### config.mk
export PLATFORM = ihp-sg13g2
export DESIGN_NAME = ob_table_qry
export DESIGN_NICKNAME = d
export VERILOG_FILES = /design/src/rtl/bcd_pkg.sv /design/src/rtl/ob_pkg.sv /design/src/rtl/ob_qry_wdog.sv /design/src/rtl/ob_table_qry.sv
export SDC_FILE = /design/constraint.sdc
export NUM_CORES = 1
export LEC_CHECK = 0
export BUFFER_PORTS_ARGS = -buffer_cell sg13g2_buf_1
export CAP_MARGIN = 0
export CORE_MARGIN = 20
export CORE_UTILIZATION = 52
export CTS_CLUSTER_DIAMETER = 150
export DETAILED_ROUTE_END_ITERATION = 8
export PLACE_DENSITY = 0.83
export SYNTH_ARGS = -nofsm -noshare
export SYNTH_HDL_FRONTEND = slang
export SYNTH_SLANG_ARGS = --single-unit
### constraint.sdc
create_clock -name clk -period 1.3 [get_ports clk]
set_input_delay 0.065 -clock clk [delete_from_list [all_inputs] [get_ports clk]]
set_output_delay 0.065 -clock clk [all_outputs]
set_load 0.005 [all_outputs]
### src/rtl/bcd_pkg.sv
// bcd_pkg: packed-BCD price type shared by the order-book blocks
package bcd_pkg;
   localparam int PRICE_DIGITS = 4;
   typedef logic [4*PRICE_DIGITS-1:0] price_t;
endpackage

### src/rtl/ob_pkg.sv
// ob_pkg: order-book quantity types plus the table-query sequencer types
package ob_pkg;
   localparam int QUANTITY_W = 16;
   localparam int ACCUM_QUANTITY_W = 24;
   localparam int QRY_TIMEOUT_N_DEFAULT = 64;
   typedef logic [QUANTITY_W-1:0] quantity_t;
   typedef logic [ACCUM_QUANTITY_W-1:0] accum_quantity_t;
   typedef enum logic [1:0] {QRY_IDLE, QRY_ISSUE, QRY_WAIT, QRY_RESP} qry_fsm_state_t;
   typedef struct packed {
      bcd_pkg::price_t price;
      quantity_t quantity;
   } qry_req_t;
   typedef struct packed {
      logic fill;
      logic err;
      accum_quantity_t avail;
   } qry_rsp_t;
   function automatic logic qry_fill(accum_quantity_t avail, quantity_t required);
      return avail >= accum_quantity_t'(required);
   endfunction
endpackage

### src/rtl/ob_qry_wdog.sv
// ob_qry_wdog: loadable up-counter flagging the last permitted wait cycle
module ob_qry_wdog #(
   parameter int TIMEOUT_N = 64
) (
   input  logic clk,
   input  logic rst_n,
   input  logic load,
   input  logic en,
   output logic tc
);
   localparam int W = $clog2(TIMEOUT_N);
   logic [W-1:0] cnt_q;
   always_ff @(posedge clk)
      if (!rst_n || load) cnt_q <= '0;
      else if (en && !tc) cnt_q <= cnt_q + 1'b1;
   assign tc = cnt_q == W'(TIMEOUT_N - 1);
endmodule

### src/rtl/ob_table_qry.sv
// ob_table_qry: sequences one fill-qualification query through the table count engine
module ob_table_qry
   import ob_pkg::*;
#(
   parameter logic is_ask = 1'b1,
   parameter int TIMEOUT_N = QRY_TIMEOUT_N_DEFAULT
) (
   input  logic clk,
   input  logic rst_n,
   input  logic req_vld,
   output logic req_rdy,
   input  bcd_pkg::price_t req_price,
   input  quantity_t req_quantity,
   output logic cnt_cmd_vld,
   output bcd_pkg::price_t cnt_cmd_price,
   input  accum_quantity_t cnt_rsp_quantity,
   input  logic cnt_busy,
   output logic rsp_vld,
   input  logic rsp_rdy,
   output logic rsp_fill,
   output accum_quantity_t rsp_avail,
   output logic rsp_err,
   output logic busy
);
   qry_fsm_state_t state_q, state_d;
   qry_req_t req_q;
   qry_rsp_t rsp_q, rsp_d;
   logic cmd_d, wdog_tc;
   ob_qry_wdog #(.TIMEOUT_N(TIMEOUT_N)) u_wdog (
      .clk(clk),
      .rst_n(rst_n),
      .load(state_q == QRY_ISSUE && cnt_cmd_vld),
      .en(state_q == QRY_WAIT),
      .tc(wdog_tc)
   );
   // The command strobe is a flop, so the engine-idle decision is taken one cycle ahead.
   always_comb begin
      state_d = state_q;
      cmd_d = 1'b0;
      rsp_d = rsp_q;
      case (state_q)
         QRY_IDLE:
            if (req_vld && req_quantity == '0) begin
               state_d = QRY_RESP;
               rsp_d = '{fill: 1'b1, err: 1'b0, avail: '0};
            end else if (req_vld) begin
               state_d = QRY_ISSUE;
               cmd_d = ~cnt_busy;
            end
         QRY_ISSUE:
            if (cnt_cmd_vld) state_d = QRY_WAIT;
            else cmd_d = ~cnt_busy;
         QRY_WAIT:
            if (!cnt_busy) begin
               state_d = QRY_RESP;
               rsp_d = '{fill: qry_fill(cnt_rsp_quantity, req_q.quantity), err: 1'b0, avail: cnt_rsp_quantity};
            end else if (wdog_tc) begin
               state_d = QRY_RESP;
               rsp_d = '{fill: 1'b0, err: 1'b1, avail: '0};
            end
         QRY_RESP:
            if (rsp_rdy) state_d = QRY_IDLE;
         default: state_d = QRY_IDLE;
      endcase
   end
   always_ff @(posedge clk) begin
      if (!rst_n) begin
         state_q <= QRY_IDLE;
         req_q <= '0;
         rsp_q <= '0;
         cnt_cmd_vld <= 1'b0;
         req_rdy <= 1'b1;
         rsp_vld <= 1'b0;
         busy <= 1'b0;
      end else begin
         state_q <= state_d;
         if (state_q == QRY_IDLE && req_vld) req_q <= '{price: req_price, quantity: req_quantity};
         rsp_q <= rsp_d;
         cnt_cmd_vld <= cmd_d;
         req_rdy <= state_d == QRY_IDLE;
         rsp_vld <= state_d == QRY_RESP;
         busy <= state_d != QRY_IDLE;
      end
   end
   assign cnt_cmd_price = req_q.price;
   assign rsp_fill = rsp_q.fill;
   assign rsp_err = rsp_q.err;
   assign rsp_avail = rsp_q.avail;
   if (is_ask) begin : g_ask_chk
      assert property (@(posedge clk) disable iff (!rst_n) cnt_cmd_vld |-> state_q == QRY_ISSUE);
   end
endmodule

-- After elaboration in Yosys (flattened, before gate mapping)
Cells that the tools add are included.
- register bits after elaboration: 70
- bits in latches: 0
- memory bits (writable): 0
- ROM bits: 0
- bits of input ports: 61
- output and inout port bits: 46
- memories kept: 0
- add/sub/neg operators: 1
- $mul: 0
- divide/modulo/power cells: 0
- $lt $le $gt $ge: 1
- equal/unequal tests: 7
- shifts and indexed selects: 0
- mux-type cells: 15
- bitwise operators: 1
- reduce and logical (&&, ||, !) cells: 13
- operators with widths (operator ; number):
    $mux W26 ; 3
    $pmux W26 S2 ; 1
    $ge A24 B16 Y1 ; 1
    $logic_not A16 Y1 ; 1
    $mux W2 ; 6
    $pmux W2 S4 ; 1
    $add A6 B1 Y6 const B ; 1
    $eq A2 B2 Y1 const B ; 3
    $eq A6 B6 Y1 const B ; 1
    $logic_and A1 B1 Y1 ; 4
    $logic_not A2 Y1 ; 2
    $reduce_bool A2 Y1 ; 2
    $mux W1 ; 3
    $ne A3 B3 Y1 const B ; 1
    $reduce_and A3 Y1 ; 1
    $eq A2 B1 Y1 const B ; 1
    $logic_not A1 Y1 ; 2
    $ne A2 B2 Y1 const B ; 1
    $pmux W1 S2 ; 1
    $logic_or A1 B1 Y1 ; 1
    $not A1 Y1 ; 1

-- Logic depth before layout (Yosys ltp)
Gate-level depths: netlist of run 1.
- depth in word-level cells: 5
- mapped depth: 8
- depth with buffers taken out: 6

-- By module
From an unflattened synthesis of run 1, not the netlist that was laid out.
- cells, all modules: 357
- area total of the unflattened synthesis: 6146.2 µm²
- modules (own cells, without submodules) (module ; instances ; cells an instance ; area an instance (µm²) ; seq. area each (µm²)):
    ob_table_qry ; 1 ; 324 ; 5589.2 ; 3135.3
    ob_qry_wdog ; 1 ; 33 ; 557.0 ; 293.9

-- Worst setup path before layout of run 1
OpenSTA, ideal clock, no wires.
- path type: flip-flop to flip-flop
- start: reg u_wdog.cnt_q[1]
- end: reg rsp_q, in the netlist rsp_avail[13]
- setup time: 124 ps
- arrival time: 970 ps
- required time: 1176 ps
- path slack: 206 ps
- stages on the path, launching flop included: 8
- clock period less this slack: 1094 ps
- cell sequence: dfrbpq_1 -> nand4_1 -> nor2_1 -> nand3_1 -> nor2b_2 -> buf_8 -> a22oi_1 -> nor2_1
- cells in the longest elaborated chain, start to end: 3
- ends and longest elaborated chain (what ; line ; source):
    from (decl) ; ob_qry_wdog.sv:12 ; logic [W-1:0] cnt_q;
    from (signal assigned) ; ob_qry_wdog.sv:15 ; else if (en && !tc) cnt_q <= cnt_q + 1'b1;
    $eq A6 B6 Y1 ; ob_qry_wdog.sv:16 ; assign tc = cnt_q == W'(TIMEOUT_N - 1);
    $ne A3 B3 Y1 (no line) ; - ;
    $reduce_and A3 Y1 (no line) ; - ;
    to (signal assigned) ; ob_table_qry.sv:78 ; rsp_q <= rsp_d;
    to (decl) ; ob_table_qry.sv:27 ; qry_rsp_t rsp_q, rsp_d;
No other way between the ends.
A chain may end at the register's enable or synchronous reset.

-- Worst setup path after layout of run 1
- start: reg u_wdog.cnt_q[1]
- end: reg rsp_q, in the netlist rsp_avail[18]
Same word-level chain as after synthesis.

==> results_dict.tcl, run 1 <==
set metrics [dict create \
    status "finished, violations left" \
    violations "fanout limit" \
    drt_iter0_markers 192 \
    holdPathEnd "cnt_cmd_vld" \
    fin_nets 682 \
    grt_pass1_vias 3427 \
    filler_cell_count 448 \
    seq_area_um2 3429 \
    relSlewSlack 0.8885 \
    fin_crit_sh 0.9590 \
    dr_total_vias 3350 \
    synth_warnings 1 \
    p_leak_nw 201.3 \
    r2r_cells 7 \
    drive_above_1_share 0.05087 \
    setup_violations 0 \
    start_kind "register" \
    path_clk_slew_ps 30 \
    min_period_ps 1247 \
    cts_tree "done" \
    wl_per_cell_um 23.67 \
    tightest_slew_ps 279.5 \
    ys_seq_area_frac 0.5651 \
    power_frac_seq 0.605 \
    cp_max_fo 8 \
    antenna_found_initial 0 \
    min_path_type "input pin to register" \
    die_area_um2 21910 \
    dieHeight_um 148.0 \
    synth_area_um2 6069 \
    netSwitchingFraction 0.1693 \
    max_cap_violations 0 \
    synthDistinctLibCells 25 \
    cp.arrival_ps 1470 \
    layout_common_cells "buf_1 (134), nand2_1 (71), dfrbpq_1 (70), tiehi (70), dlygate4sd3_1 (58)" \
    post-route-util 0.7955 \
    core_area_um2 10970 \
    holdPathStages 4 \
    wirelength_mm 14.89 \
    grt_pass1_wl_mm 23.09 \
    pre_cts_ws_ps 71.32 \
    max_freq_ghz 0.8021 \
    gr-usage-all-layers 0.09504 \
    route.detailed.drc 0 \
    drtAntennaViolNets 0 \
    pin_count 107 \
    vdd.ir_drop.worst_v 0.007874 \
    dp_hpwl_mm 10.56 \
    syn_area_per_cell_um2 16.45 \
    h-tree-depth 4 \
    cpMaxStageDelayCell "dfrbpq_1" \
    antenna_cells 0 \
    ys_ff_latch 70 \
    globalRouteOverflowTotal 0 \
    switchingPower_uw 851.2 \
    finalPower_mw 5.026 \
    worst_r2r_endpoint "rsp_avail[18]" \
    place_congestion 0.5790 \
    clockRootBuffer "buf_4" \
    worstReg2RegStart "u_wdog.cnt_q[1]" \
    fin_ws_ps 53.30 \
    netlist_instances 369 \
    cts_buffers 17 \
    grt_max_degree 17 \
    path_cells "nand4_1 > nor2_2 > nand3_1 > nor2b_2 > buf_2 > a22oi_1 > nor2_1" \
    ys.flop_type "dfrbpq_1" \
    io_buffers 106 \
    r2r_slack_ps 50 \
    cp-end-kind "register" \
    final_hold_viol_count 0 \
    crit_required_ps 1520 \
    slew_violations 0 \
    power.internal_mw 4.175 \
    clk_latency_ps 340 \
    areaGrowthSynthToFinish_pct 43.83 \
    drv_fanout 1 \
    tap_cells 0 \
    combPwrFrac 0.086 \
    multiInputGateArea_um2 2252 \
    p_clk_frac 0.309 \
    hold_ws_ps 56.48 \
    critical_path_class "register to register" \
    min_from "req_vld" \
    die_w_um 148.0 \
    clock_sinks 70 \
    fin_worst_skew_ps 6.226 \
    start_util 0.5531 \
    placementRows 27 \
    first_pass_iters 4 \
    crit_path_max_incr_delay_ps 230 \
    final_common_cell "buf_1" \
    viasPerCell 5.326 \
    p_per_area_nw_per_um2 575.8 \
    cts_buffer_depth 2 \
]
area by class of cell:
cell class	count	share of cell area
Tie cell	70	0.05820
Sequential cell	70	0.3929
Inverter	20	0.01247
Clock inverter	10	0.006236
Clock buffer	17	0.04490
Multi-Input combinational cell	244	0.2580
Timing Repair Buffer	198	0.2274
cell families (layout without fill, tap and decap cells):
group,count (synthesis),in the layout,synth area share
and+or+nand+nor,151,151,0.2057
other,1,70,0.001196
buffers and inverters,54,245,0.06458
AOI/OAI and AO/OA,84,84,0.1380
xor gates and xnor gates,8,8,0.01914
muxes,1,1,0.006279
DFF,70,70,0.5651
metrics by stage:
step | TNS (ps) | instances | instance area (um2)
4_1_cts | 0 | 626 | 8691
6_report | 0 | 629 | 8729
2_1_floorplan | 0 | 438 | 6570
3_3_place_gp | 0 | 541 | 7298
5_1_grt | -66.80 | 629 | 8729
3_5_place_dp | 0 | 541 | 7298
flip-flops by register name, summed over array words and instances (netlist names):
| signal | count |
|---|---|
| rsp_err | 1 |
| u_wdog.cnt_q | 6 |
| state_q | 2 |
| req_q | 16 |
| rsp_vld | 1 |
| cnt_cmd_price | 16 |
| cnt_cmd_vld | 1 |
| rsp_fill | 1 |
| rsp_avail | 24 |
| req_rdy | 1 |
| busy | 1 |
power groups by stage:
stage          Clock (mW)  Sequential, mW  Combinational (mW)
2_1_floorplan           0            3.06               0.186
3_3_place_gp            0            3.07               0.299
3_5_place_dp            0            3.07               0.309
4_1_cts              1.58            3.04               0.415
5_1_grt              1.67            3.05               0.474
6_report             1.56            3.04               0.430
synth_stat cells (5+ instances only):
cell type / n / area (um2)
nand2b_1: 11 / 99.79
xnor2_1: 8 / 116.1
a221oi_1: 5 / 72.58
dfrbpq_1: 70 / 3429
a21oi_1: 39 / 353.8
a22oi_1: 27 / 292.9
nand2_1: 71 / 515.3
inv_1: 20 / 108.9
o21ai_1: 13 / 117.9
nor2_1: 37 / 268.5
buf_1: 30 / 217.7
nor2b_1: 9 / 81.65
how the worst max path moves through the flow:
stage,endpoint,cells after the start,startpoint
2_1_floorplan,rsp_avail[13],7,u_wdog.cnt_q[1]
3_3_place_gp,cnt_cmd_price[8],5,state_q[0]
6_report,rsp_avail[18],7,u_wdog.cnt_q[1]
4_1_cts,rsp_avail[18],7,u_wdog.cnt_q[1]
3_5_place_dp,rsp_avail[11],7,u_wdog.cnt_q[1]
5_1_grt,rsp_avail[18],7,u_wdog.cnt_q[1]
routing by layer:
metal	GRT usage	part of all wire	wire [um]	vias up
Metal3	0.1296	0.39	5877	105
Metal5	0	0.00067	10	-
Metal2	0.2668	0.57	8486	1506
Metal1	-	-	-	1733
Metal4	0.001490	0.034	513	6
timing repair:
item,in CTS,in global routing
setup buffers,0,3
resized for setup,0,4
hold buffers,58,0
hold endpoints to repair,60,0
endpoints found under the setup margin,0,47
worst max-delay path: cells and delay by family (launching register included):
family | cells | cell delay, ps
AOI/OAI and AO/OA | 1 | 120
buffers and inverters | 1 | 130
DFF | 1 | 230
and+or+nand+nor | 5 | 650
(Power assumes the default switching activity.)
==> inputs of run 2 (changes only) <==
Settings changed: CTS_BUF_LIST set to sg13g2_buf_16.
==> run 2 against run 1 <==
  * The flow still finishes with violations (fanout limit)
  * Flip-flop and latch count stayed put
  * Non-clock buffer count shrank 59
  * Cell count fell by 9.4%
  * Final area is 6.7% lower
  * Total power up 19%
  * First-iteration DRC count decreased by 14%
  * Clock-buffer cell count unchanged
  * Clock power is 69% higher
  * Die area stayed put
  * Critical endpoint is now rsp_avail[19]
  * Largest cell class unchanged
==> results_dict.tcl, run 2 (same netlist as run 1, synthesis figures left out) <==
set metrics [dict create \
    globalRouteOverflowTotal 0 \
    final_hold_viol_count 0 \
    crit_required_ps 1390 \
    min_from "req_price[13]" \
    tap_cells 0 \
    design_area_um2 8145 \
    p_leak_nw 224.8 \
    cts_buffer_depth 2 \
    clock_sinks 70 \
    fin_worst_skew_ps 12.65 \
    fin_nets 623 \
    start_util 0.5531 \
    cp-end-kind "register" \
    min_path_type "input pin to register" \
    max_cap_violations 0 \
    holdPathStages 3 \
    dr_total_vias 2952 \
    worst_r2r_endpoint "rsp_avail[19]" \
    die_area_um2 21910 \
    drv_fanout 1 \
    h-tree-depth 4 \
    place_area_um2 7298 \
    path_clk_slew_ps 20 \
    relSlewSlack 0.8838 \
    cp_max_fo 8 \
    r2r_cells 5 \
    fin_crit_sh 0.9311 \
    pre_cts_ws_ps 71.32 \
    drt_iter0_markers 165 \
    setup_violations 0 \
    drive_above_1_share 0.05439 \
    grt_pass1_wl_mm 20.13 \
    cts_tree "done" \
    holdPathEnd "cnt_cmd_price[13]" \
    path_buf_inv 1 \
    cp_top_family "simple AND/OR/NAND/NOR gates" \
    final_common_cell "buf_1" \
    wl_metal3_mm 5.532 \
    setup_tns_ps 0 \
    place_congestion 0.5790 \
    placementRows 27 \
    areaGrowthSynthToFinish_pct 34.20 \
    grt_pass1_vias 3136 \
    cpMaxStageDelayCell "dfrbpq_1" \
    p_per_area_nw_per_um2 737.1 \
    wirelength_mm 12.83 \
    io_buffers 106 \
    crit_path_max_incr_delay_ps 270 \
    vdd.ir_drop.worst_v 0.009556 \
    clockRootBuffer "buf_16" \
    core_area_um2 10970 \
    dp_hpwl_mm 10.56 \
    violations "fanout limit" \
    grt_max_degree 17 \
    die_w_um 148.0 \
    r2r_slack_ps 90 \
    worstReg2RegStart "state_q[1]" \
    cp_common_cell "nor2_1" \
    drtAntennaViolNets 0 \
    cts_buffers 17 \
    dr_wl_metal4_um 186 \
    start_kind "register" \
    pin_count 107 \
    route.detailed.drc 0 \
    fin_ws_ps 89.56 \
    antenna_cells 0 \
    largest_reg_flops 24 \
    clk_latency_ps 210 \
    wl_per_cell_um 22.51 \
    tightest_slew_ps 291.3 \
    dieHeight_um 148.0 \
    path_cells "nand2b_2 > nor2_1 > buf_1 > a22oi_1 > nor2_1" \
    min_period_ps 1210 \
    metal2_length_mm 7.111 \
    slew_violations 0 \
    max_freq_ghz 0.8261 \
    layout_common_cells "buf_1 (133), nand2_1 (71), dfrbpq_1 (70), tiehi (70), a21oi_1 (39)" \
    gr-usage-all-layers 0.08219 \
    critical_path_class "register to register" \
    status "finished, violations left" \
    cp.arrival_ps 1300 \
    first_pass_iters 4 \
    viasPerCell 5.179 \
    antenna_found_initial 0 \
    finalPower_mw 6.004 \
]
[run 2: cell types whose count changed in the layout (fill, tap and decap cells not counted), sizes merged]
cell,previous run,this run
buf,157,156
dlygate4sd3,58,0
[run 2: through the flow]
stage / instances / utilization / hold slack [ps]
after floorplan: 438 / - / 125.1
after global placement: 541 / 0.6650 / 231.3
after detailed placement: 541 / 0.6650 / 234.3
after CTS: 568 / 0.7402 / 12.57
after global routing: 570 / 0.7422 / 10.22
final: 570 / 0.7422 / 21.81
[run 2: worst max path at each step]
stage	start	to	slack (ps)	cells after the start
after floorplan	u_wdog.cnt_q[1]	rsp_avail[13]	210	7
after global placement	state_q[0]	cnt_cmd_price[8]	110	5
after detailed placement	u_wdog.cnt_q[1]	rsp_avail[11]	70	7
after CTS	u_wdog.cnt_q[1]	rsp_avail[19]	60	7
after global routing	u_wdog.cnt_q[1]	rsp_avail[6]	-20	7
final	state_q[1]	rsp_avail[19]	90	5
[run 2: worst reg2reg max path, stage delays in order (launching register included)]
cell and delay, ps:
dfrbpq_1 270, nand2b_2 140, nor2_1 260, buf_1 240
a22oi_1 120, nor2_1 70
[run 2: what timing repair did]
action                                  in CTS  in global routing
endpoints found under the setup margin       0                 34
setup buffers                                0                  2
endpoints found under the hold margin        0                  0
hold buffers                                 0                  0
resized for setup                            0                  2
[run 2: per-layer routing]
| layer | global-route usage | vias up | part of all wire |
|---|---|---|---|
| Metal1 | - | 1611 | - |
| Metal2 | 0.2144 | 1300 | 0.55 |
| Metal3 | 0.1254 | 41 | 0.43 |
| Metal4 | 0 | 0 | 0.014 |
| Metal5 | 0 | - | 0 |
[run 2: layout make-up]
class                      count  area [um2]
multi-input combinational    244        2248
fill                         501        2829
sequential                    70        3429
inverter                      20       108.9
clock buffer                  17       771.1
tie                           70       508.0
timing repair buffer         139        1025
clock inverter                10       54.43
[run 2: where the power goes]
part	total, mW	internal (mW)	switching, mW
logic	0.314	0.123	0.191
clock network	2.64	1.91	0.736
registers	3.05	3.02	0.0321
==> inputs of run 3 (changes only) <==
Settings changed: CORE_UTILIZATION 52 to 25, PLACE_DENSITY 0.83 to 0.46.
Clock period 1.3 ns to 1.46 ns, I/O delays scaled along.
==> run 3 against run 2 <==
  * The flow still finishes with violations (fanout limit)
  * Combinational power is 11% lower
  * Clock power down 9.5%
  * Critical path depth is 2 higher
  * Worst setup slack improved by 84 ps
  * Critical path type unchanged
  * Critical endpoint is now rsp_avail[4]
  * Largest power group unchanged
==> results_dict.tcl, run 3 (same netlist as run 1, synthesis figures left out) <==
set metrics [dict create \
    dieHeight_um 195.8 \
    cp-end-kind "register" \
    r2r_cells 7 \
    layout_common_cells "buf_1 (127), nand2_1 (71), dfrbpq_1 (70), tiehi (70), a21oi_1 (39)" \
    fin_worst_skew_ps 2.416 \
    min_path_type "input pin to register" \
    route.detailed.drc 0 \
    worst_r2r_endpoint "rsp_avail[4]" \
    status "finished, violations left" \
    cts_setup_buffers 0 \
    h-tree-depth 4 \
    core_area_um2 23510 \
    rsz0062_at_grt "false" \
    slew_violations 0 \
    dp_hpwl_mm 11.83 \
    cp.arrival_ps 1380 \
    crit_path_max_incr_delay_ps 210 \
    gr-usage-all-layers 0.05239 \
    largest_reg_flops 24 \
    worstReg2RegStart "u_wdog.cnt_q[1]" \
    dr_wl_metal4_um 113 \
    grt_max_degree 17 \
    max_freq_ghz 0.7775 \
    metal2_length_mm 7.272 \
    clockRootBuffer "buf_16" \
    vdd.ir_drop.worst_v 0.007839 \
    die_area_um2 38340 \
    die_w_um 195.8 \
    grt_pass1_wl_mm 21.88 \
    min_from "req_price[9]" \
    cts_buffers 17 \
    relSlewSlack 0.8551 \
    crit_required_ps 1550 \
    cts_buffer_depth 2 \
    path_clk_slew_ps 20 \
    path_cells "nand4_1 > nor2_1 > nand3_1 > nor2b_2 > buf_1 > a22oi_1 > nor2_1" \
    p_leak_nw 991.9 \
    setup_tns_ps 0 \
    start_util 0.2581 \
    wl_metal3_mm 6.923 \
    globalRouteOverflowTotal 0 \
    grt_pass1_vias 3190 \
    max_cap_violations 0 \
    antenna_found_initial 0 \
    viasPerCell 5.087 \
    cpMaxStageDelayCell "dfrbpq_1" \
    holdPathEnd "cnt_cmd_price[9]" \
    place_congestion 0.5433 \
    path_buf_inv 1 \
    clock_sinks 70 \
    wl_per_cell_um 25.33 \
    min_period_ps 1286 \
    tap_cells 0 \
    tightest_slew_ps 363.2 \
    p_per_area_nw_per_um2 664.1 \
    placementRows 40 \
    antenna_cells 0 \
    fin_crit_sh 0.8809 \
    drv_fanout 1 \
    violations "fanout limit" \
    clk_latency_ps 210 \
    first_pass_iters 4 \
    wirelength_mm 14.31 \
    cp_common_cell "nor2_1" \
    final_hold_viol_count 0 \
    cts_tree "done" \
    start_kind "register" \
    routed.top_layer "Metal4" \
    drt_iter0_markers 61 \
    cp_top_family "simple AND/OR/NAND/NOR gates" \
    pin_count 107 \
    design_area_um2 8098 \
    cp_max_fo 8 \
    critical_path_class "register to register" \
    drtAntennaViolNets 0 \
    finalPower_mw 5.377 \
    fin_nets 618 \
    holdPathStages 3 \
    place_area_um2 7268 \
    drive_above_1_share 0.05310 \
    final_common_cell "buf_1" \
    dr_total_vias 2874 \
    areaGrowthSynthToFinish_pct 33.42 \
    setup_violations 0 \
    io_buffers 106 \
    r2r_slack_ps 170 \
]
==> run 3: cell types whose count changed in the layout (fill, tap and decap cells not counted), sizes merged <==
| cell | before | now |
|---|---|---|
| buf | 156 | 151 |
==> run 3: per-layer routing <==
layer / track usage / vias up
Metal1: - / 1599
Metal2: 0.1207 / 1259
Metal3: 0.09181 / 16
Metal4: 0 / 0
Metal5: 0 / -
==> run 3: worst max path at each step <==
stage,from,cells past startpoint,slack [ps],to
global placement,state_q[0],7,100,cnt_cmd_price[0]
detailed placement,state_q[0],7,90,cnt_cmd_price[6]
floorplan,u_wdog.cnt_q[1],7,370,rsp_avail[13]
finish,u_wdog.cnt_q[1],7,170,rsp_avail[4]
global route,u_wdog.cnt_q[1],7,2,rsp_avail[20]
CTS,state_q[0],7,70,cnt_cmd_price[0]
==> run 3: report_power, final <==
group | switching (mW) | internal [mW] | total (mW)
combinational | 0.171 | 0.108 | 0.279
clock | 0.688 | 1.70 | 2.39
sequential | 0.0271 | 2.69 | 2.71
==> run 3: stage by stage <==
stage	util	setup slack (ps)	std cells	hold WS [ps]
2_1_floorplan	-	365.9	438	133.1
3_3_place_gp	0.3091	96.31	538	241.8
3_5_place_dp	0.3091	93.94	538	243.3
4_1_cts	0.3442	70.69	565	11.26
5_1_grt	0.3444	1.737	565	14.06
6_report	0.3444	173.9	565	27.40
==> run 3: layout make-up <==
cell class	count	area, um2
clock buffer	17	771.1
clock inverter	10	54.43
fill	1586	15420
inverter	20	108.9
multi-input combinational	244	2241
sequential	70	3429
tie	70	508.0
timing repair buffer	134	985.2
==> run 3: worst reg2reg max path: stages (launching register included) <==
cell      delay (ps)
dfrbpq_1         210
nand4_1          190
nor2_1           150
nand3_1          150
nor2b_2          150
buf_1            170
a22oi_1          110
nor2_1            50
==> run 3: what timing repair did <==
action                     4_1_cts  5_1_grt
hold buffers                     0        0
resized for setup                0        2
hold endpoints to repair         0        0
setup endpoints to repair        0       11
